### src/rtl/pipeline_ctrl.sv
// pipeline_ctrl: stall/flush/redirect sequencer for the 5-stage pipeline,
// with memory freeze, halt drain and performance counters.
module pipeline_ctrl #(
    parameter int DRAIN_CYCLES = 3,
    parameter int CNT_W        = 32
) (
    input  logic             clk,
    input  logic             rst,
    input  logic             id_stall,
    input  logic             id_force_jump,
    input  logic             ex_mispredict,
    input  logic             mem_req,
    input  logic             mem_ready,
    input  logic             halt_req,
    output logic             pc_en,
    output logic [1:0]       pc_sel,
    output logic             if_id_en,
    output logic             if_id_flush,
    output logic             id_ex_en,
    output logic             id_ex_flush,
    output logic             ex_mem_en,
    output logic             mem_wb_en,
    output logic             halted,
    output logic [CNT_W-1:0] cycle_cnt,
    output logic [CNT_W-1:0] stall_cnt,
    output logic [CNT_W-1:0] flush_cnt
);
    localparam logic [1:0] RUN = 2'd0, MEM_WAIT = 2'd1, DRAIN = 2'd2, HALTED = 2'd3;

    logic [1:0] state_q, state_d, ret_q, ret_d, eff;
    logic [3:0] drain_q, drain_d;
    logic       freeze, run_c, drn_c, case_a, case_b, case_c, case_d;

    always_comb begin
        // A releasing MEM_WAIT cycle decodes as the state it interrupted
        eff    = (state_q == MEM_WAIT) ? ret_q : state_q;
        freeze = (state_q == MEM_WAIT) ? !mem_ready :
                 ((state_q == RUN || state_q == DRAIN) && mem_req && !mem_ready);
        run_c  = !rst && !freeze && eff == RUN;
        drn_c  = !rst && !freeze && eff == DRAIN;
        case_a = run_c && ex_mispredict;
        case_b = run_c && !ex_mispredict && id_stall;
        case_c = run_c && !ex_mispredict && !id_stall && id_force_jump;
        case_d = run_c && !ex_mispredict && !id_stall && !id_force_jump && halt_req;
        pc_en       = run_c && !case_b && !case_d;
        pc_sel      = case_a ? 2'd2 : case_c ? 2'd1 : 2'd0;
        if_id_en    = (run_c && !case_b) || (drn_c && !id_stall);
        if_id_flush = rst || case_a || case_c || case_d || drn_c;
        id_ex_en    = run_c || drn_c;
        id_ex_flush = rst || case_a || case_b || (drn_c && (ex_mispredict || id_stall));
        ex_mem_en   = run_c || drn_c;
        mem_wb_en   = run_c || drn_c;
        halted      = !rst && state_q == HALTED;
        state_d = freeze ? MEM_WAIT :
                  eff == RUN ? (case_d ? DRAIN : RUN) :
                  eff == DRAIN ? (drain_q == 4'd0 ? HALTED : DRAIN) : HALTED;
        ret_d   = (freeze && state_q != MEM_WAIT) ? state_q : ret_q;
        drain_d = case_d ? 4'(DRAIN_CYCLES - 1) :
                  (drn_c && drain_q != 4'd0) ? drain_q - 4'd1 : drain_q;
    end

    always_ff @(posedge clk) begin
        if (rst) begin
            state_q   <= RUN;
            ret_q     <= RUN;
            drain_q   <= 4'd0;
            cycle_cnt <= '0;
            stall_cnt <= '0;
            flush_cnt <= '0;
        end else begin
            state_q   <= state_d;
            ret_q     <= ret_d;
            drain_q   <= drain_d;
            cycle_cnt <= cycle_cnt + CNT_W'(state_q != HALTED);
            stall_cnt <= stall_cnt + CNT_W'(!pc_en && (state_q == RUN || state_q == MEM_WAIT));
            flush_cnt <= flush_cnt + CNT_W'(case_a || case_c);
        end
    end
endmodule

### config.mk
export PLATFORM = asap7
export DESIGN_NAME = pipeline_ctrl
export DESIGN_NICKNAME = d
export VERILOG_FILES = /design/src/rtl/pipeline_ctrl.sv
export SDC_FILE = /design/constraint.sdc
export NUM_CORES = 1
export LEC_CHECK = 0
export BUFFER_PORTS_ARGS = -buffer_cell BUFx2_ASAP7_75t_R
export CAP_MARGIN = 5
export CORE_UTILIZATION = 57
export CORNER = BC
export DETAILED_ROUTE_END_ITERATION = 8
export GPL_TIMING_DRIVEN = 0
export HOLD_SLACK_MARGIN = 2.0
export PLACE_DENSITY = 0.82
export SLEW_MARGIN = 20
export SYNTH_ARGS = -nofsm -noshare
export SYNTH_HDL_FRONTEND = slang
export SYNTH_SLANG_ARGS = --single-unit
### constraint.sdc
# times in ps, capacitances in fF
create_clock -name clk -period 315 [get_ports clk]
set_input_delay 31.5 -clock clk [delete_from_list [all_inputs] [get_ports clk]]
set_output_delay 31.5 -clock clk [all_outputs]
set_load 1 [all_outputs]
==> metrics.txt, run 1 <==
result of the run=complete, no violations; count of max-cap constraint violations=0; remaining antenna violation count after routing=0; adder-cell area share of the yosys netlist=0; number of buffer and inverter stages on the critical path=4; worst min-delay path startpoint=halt_req; Total GRT Usage=0.1023; setup fix buffers added after clock tree synthesis=0; number of pins with negative max-slew slack in the final report=0; critical path capture point type=primary output; post-CTS clock slew at the launch and capture registers of the worst setup and hold paths=20 ps; Peak Freq=3.602 GHz; Final GP Congestion=0.5324; capturing point of the worst reg2reg path=stall_cnt[18]$_SDFF_PP0_; HPWL after detailed placement=1233 um; first drt pass iteration count=4; sequential-to-total area share from yosys stat=0.3850; DIE WIDTH=13.76 um; type of element launching the critical path=register; cell type with the highest occurrence count on the critical path=BUFx2; synthesized area per cell=0.1243 sq um; ratio of total power to cell area=9599 mW/mm^2; Synth Net Count=642; xor-xnor portion of the synthesized cell area=0.08625; Die H=13.76 um; combinational family with the most area after synthesis=simple AND/OR/NAND/NOR gates; Clock H-tree levels=3; Vias per Instance=6.953; final global-route overflow total=0; async set-reset flop share out of synthesis=0; area fraction in and, or, nand and nor cells after synthesis=0.3396; critical path class=reg -> out; number of DRC violations after detailed-routing iteration 0=74; cell area after synthesis=78.78 sq um; Worst Path Required=284 ps; arrival time at the worst endpoint=246 ps; Min-Delay Path Depth=3; pin count of the biggest net entering global routing=16; DIE AREA=189.2 sq um; core area=136.0 sq um; series of cell instances along the critical path=BUFx6f -> NOR2x2 -> AOI211x1 -> AO211x2 -> INVx1 -> BUFx2 -> BUFx2; biggest cell delay along the critical path=41 ps; final number of setup-violating endpoints=0; reported leakage power=59.98 nW; commonest non-fill, non-tap cell in the layout=BUFx2; peak ir drop on the vdd network=3.403 mV; clock root buffer=BUFx4; synthesized-area fraction occupied by ao, oa, aoi and oai cells=0.09550; launch instance of the worst register-to-register path=stall_cnt[2]$_SDFF_PP0_; reg-to-reg slack, setup=51 ps; via count of the first global-routing pass=5563; smallest hold slack=15.91 ps; post-route fraction of the period consumed by the critical path=0.8814; clock latency of the later-clocked register in the worst-skew pair=49 ps; cell with the biggest individual delay on the critical path=DFFHQNx1; clock tree from TritonCTS=built; CTS buffer count=9; Worst Path Max Fanout=10; setup TNS after final layout=0 ps; initial standard-cell utilization of the core=0.5790; # clock sinks=104; number of synthesized register bits=104; largest buffer count on any clock path=2; worst min path class=in -> reg; first-pass GRT wire length=2570 um; Placement Rows=43; transition time at the pin with the least slew margin=50.85 ps; commonest cells after routing, fill and taps aside=BUFx2 (139), INVx1 (112), DFFHQNx1 (104); P&R area growth vs syn=15.94%; number of port buffers=112; NumNets Final=765; depth of the most critical reg-to-reg path=6; Post-CTS Hold Fix Bufs=0; number of distinct library cell variants in the gate-level netlist after synthesis=31; Pwr Total=0.0008767 W; post_cts resized=0; drt wl/cell=1.860 um; share of final-layout standard cells stronger than drive strength 1=0.3745; count of yosys warnings during synthesis=1; Residual DRC=0; post-synthesis cell count=634; worst slew margin relative to its limit=0.8411; Hold Violations, Final=0; dominant synthesized flop cell=DFFHQNx1; worst clock skew=2.983 ps; gate family responsible for the most delay along the worst path=buffers and inverters; shortest clock period the worst path allows after layout=277.6 ps; count of boundary I/O pins=114; RSZ-0062 raised after global routing=no; Worst Hold Path EP=state_q[1]$_SDFF_PP0_; vias post-DR=5889; wire length after detailed routing=1575 um; Antenna diodes=0
==> cells by family (layout without fill, tap and decap cells) <==
kind of cell,Yosys count,count (layout)
buffers and inverters,142,269
and+or+nand+nor,284,284
AOI/OAI and AO/OA,62,62
DFF,104,104
xor gates and xnor gates,42,42
==> power breakdown <==
part / switching [W] / internal (W) / total, W
combinational: 0.0000355 / 0.0000281 / 0.0000636
clock: 0.000162 / 0.000146 / 0.000308
sequential: 0.00000559 / 0.000500 / 0.000505
==> tightest hold or removal path: stages <==
cell and delay [ps]:
BUFx2 12, AND3x1 13, OA211x2 21
==> sequential cells by signal, indices dropped and copies added (netlist names) <==
name,cells
cycle_cnt,32
flush_cnt,32
state_q,2
ret_q,2
drain_q,4
stall_cnt,32
==> how the worst max path moves through the flow <==
stage	startpoint	endpoint	slack [ps]	cells past startpoint
3_3_place_gp	stall_cnt[2]$_SDFF_PP0_	stall_cnt[18]$_SDFF_PP0_	53	6
4_1_cts	state_q[1]$_SDFF_PP0_	pc_en	37	7
3_5_place_dp	stall_cnt[2]$_SDFF_PP0_	stall_cnt[18]$_SDFF_PP0_	51	6
5_1_grt	state_q[0]$_SDFF_PP0_	pc_en	26	7
2_1_floorplan	cycle_cnt[3]$_SDFF_PP0_	cycle_cnt[26]$_SDFF_PP0_	62	8
6_report	state_q[1]$_SDFF_PP0_	pc_en	37	7
==> metrics by stage <==
step             util  cells  setup slack [ps]  cell area [sq um]
6_report       0.6713    847             37.36              91.33
5_1_grt        0.6713    847             26.35              91.33
4_1_cts        0.6713    847             37.08              91.33
3_5_place_dp   0.6575    832             50.51              89.45
3_3_place_gp   0.6575    832             53.07              89.45
2_1_floorplan       -    634             62.48              78.78
==> metal layers <==
metal  vias to the layer above  wire [um]  global-route usage
M1                        2349          -                   -
M2                        3104        596              0.2256
M3                         362        781              0.2118
M4                          74        148             0.03024
M5                           0         48             0.03070
M6                           0          0                   0
M7                           -          0                   0
==> cells in the mapped netlist (5+ instances only) <==
cell      count  area share
AND2x2       38       0.042
AND3x1       57       0.063
AO21x1        7      0.0078
AOI21x1       7       0.010
BUFx2        26       0.024
DFFHQNx1    104        0.38
INVx1       112       0.062
NAND2x1      20       0.022
NOR2x1       14       0.016
OA211x2       5      0.0074
OA21x2       10       0.013
OAI21x1      27       0.040
OR2x2        21       0.023
OR3x1        57       0.063
OR4x1        40       0.052
OR5x1        19       0.028
XNOR2x2      37       0.075
==> final cells by class <==
| cell class | instances | area [sq um] |
|---|---|---|
| Sequential cell | 104 | 30.33 |
| Fill cell | 727 | 44.72 |
| Inverter | 112 | 4.899 |
| Clock buffer | 14 | 1.808 |
| Multi-Input combinational cell | 388 | 41.07 |
| Timing Repair Buffer | 112 | 8.165 |
| Buffer | 30 | 2.479 |
| Tap cell | 86 | 2.508 |
| Clock inverter | 1 | 0.07290 |
(Power assumes the default switching activity.)
==> run 2: changes to the inputs <==
Settings changed: CORE_UTILIZATION 57 to 60, PLACE_DENSITY 0.82 to 0.86.
Clock period 315 ps to 340 ps, I/O delays scaled along.
==> run 2 against run 1 <==
  * Sequential power decreased by 7.3%
  * Largest cell class unchanged
  * Setup slack better by 18 ps
  * Register-to-register slack improved by 25 ps
  * Clock skew up 0.83 ps
  * Largest power group unchanged
  * Flip-flop and latch count is the same
==> metrics.txt, run 2 (same netlist as run 1, synthesis figures left out) <==
RSZ-0062 raised after global routing=no; DIE AREA=181.1 sq um; count of max-cap constraint violations=0; Total GRT Usage=0.1081; Worst Path Required=306 ps; ratio of total power to cell area=9600 mW/mm^2; area used by multi-input combinational logic=41.07 sq um; initial standard-cell utilization of the core=0.6097; first-pass GRT wire length=2577 um; first drt pass iteration count=4; placed cell count=830; registers with the most flip-flops=cycle_cnt: 32 flops, flush_cnt: 32 flops, stall_cnt: 32 flops; number of pins with negative max-slew slack in the final report=0; CTS buffer count=9; P&R area growth vs syn=16.73%; cell with the biggest individual delay on the critical path=DFFHQNx1; worst min path class=in -> reg; Placement Rows=42; largest buffer count on any clock path=2; setup fix buffers added after clock tree synthesis=0; Post-CTS Hold Fix Bufs=0; number of port buffers=112; via count of the first global-routing pass=5723; worst clock skew=3.809 ps; remaining antenna violation count after routing=0; critical path capture point type=primary output; DIE WIDTH=13.46 um; clock tree from TritonCTS=built; wire length after detailed routing=1601 um; count of fill cells added during filler insertion=647; commonest cells after routing, fill and taps aside=BUFx2 (138), INVx1 (112), DFFHQNx1 (104); share of final-layout standard cells stronger than drive strength 1=0.3753; peak ir drop on the vdd network=4.076 mV; detailed-routed wire length on M3=804 um; post_cts resized=0; core area=129.2 sq um; Residual DRC=0; Clock H-tree levels=3; transition time at the pin with the least slew margin=49.91 ps; setup TNS after final layout=0 ps; Die H=13.46 um; result of the run=complete, no violations; # clock sinks=104; critical path class=reg -> out; type of element launching the critical path=register; Final GP Congestion=0.5576; NumNets Final=765; Finished Layout Cells=846; drt wl/cell=1.892 um; final number of setup-violating endpoints=0; Hold Violations, Final=0; Worst Path Max Fanout=10; biggest cell delay along the critical path=41 ps; Detail Route M4 WL=158 um; Antenna diodes=0; commonest non-fill, non-tap cell in the layout=BUFx2; number of DRC violations after detailed-routing iteration 0=112; vias post-DR=5968; Peak Freq=3.510 GHz; cell type with the highest occurrence count on the critical path=BUFx2; Vias per Instance=7.054; reported leakage power=60.71 nW; shortest clock period the worst path allows after layout=284.9 ps; count of boundary I/O pins=114; register area=30.33 sq um; reg-to-reg slack, setup=76 ps; detailed-routing wirelength on M2=578 um; clock root buffer=BUFx4; pin count of the biggest net entering global routing=17; post-CTS clock slew at the launch and capture registers of the worst setup and hold paths=23 ps; smallest hold slack=16.81 ps; arrival time at the worst endpoint=251 ps; post-route fraction of the period consumed by the critical path=0.8381; final global-route overflow total=0; clock latency of the later-clocked register in the worst-skew pair=50 ps; series of cell instances along the critical path=BUFx6f -> NOR2x2 -> AOI211x1 -> AO211x2 -> INVx1 -> BUFx2 -> BUFx2; worst slew margin relative to its limit=0.8440; HPWL after detailed placement=1224 um
==> run 2: changes by cell type in the layout (fill, tap and decap cells not counted), sizes merged <==
cell  previous run  this run
BUF            156       157
==> run 2: worst max-delay path: cells and delay by family, from the launching register on <==
kind                   cells  cell delay, ps
and+or+nand+nor            1              17
AOI/OAI and AO/OA          2              59
DFF                        1              41
buffers and inverters      4              80
==> run 2: final cells by class <==
cell class	instances	area share
sequential	104	0.3298
timing repair buffer	112	0.08879
buffer	30	0.02695
clock buffer	15	0.02711
tap	84	0.02664
inverter	112	0.05327
multi-input combinational	388	0.4466
clock inverter	1	0.0007928
==> run 2: report_power, final <==
part	internal [W]	switching (W)	leakage [nW]
Clock	0.000197	0.000158	2.28
Sequential	0.000463	0.00000535	17.1
Combinational	0.0000260	0.0000332	41.3
Total	0.000686	0.000197	60.7
==> run 2: worst paths after layout <==
kind                           startpoint                  endpoint  depth (start not counted)
setup / recovery    state_q[1]$_SDFF_PP0_                     pc_en                          7
hold / removal                  mem_ready     state_q[0]$_SDFF_PP0_                          3
setup reg to reg  flush_cnt[1]$_SDFF_PP0_  flush_cnt[29]$_SDFF_PP0_                          8
hold reg to reg   drain_q[3]$_SDFFE_PP0P_   drain_q[3]$_SDFFE_PP0P_                          1
==> run 2: metrics by stage <==
stage          worst slack [ps]  cell area [sq um]    util  total power (W)
2_1_floorplan             87.48              78.78       -        0.0005305
3_3_place_gp              79.32              89.39  0.6918        0.0005456
3_5_place_dp              77.45              89.39  0.6918        0.0005464
4_1_cts                   57.81              91.96  0.7117        0.0008850
5_1_grt                   47.98              91.96  0.7117        0.0008991
6_report                  55.06              91.96  0.7117        0.0008828
==> run 2: metal layers <==
| layer | part of all wire | vias up | global-route usage |
|---|---|---|---|
| M1 | - | 2351 | - |
| M2 | 0.36 | 3146 | 0.2350 |
| M3 | 0.50 | 378 | 0.2236 |
| M4 | 0.099 | 93 | 0.02995 |
| M5 | 0.037 | 0 | 0.03782 |
| M6 | 0 | 0 | 0 |
| M7 | 0 | - | 0 |
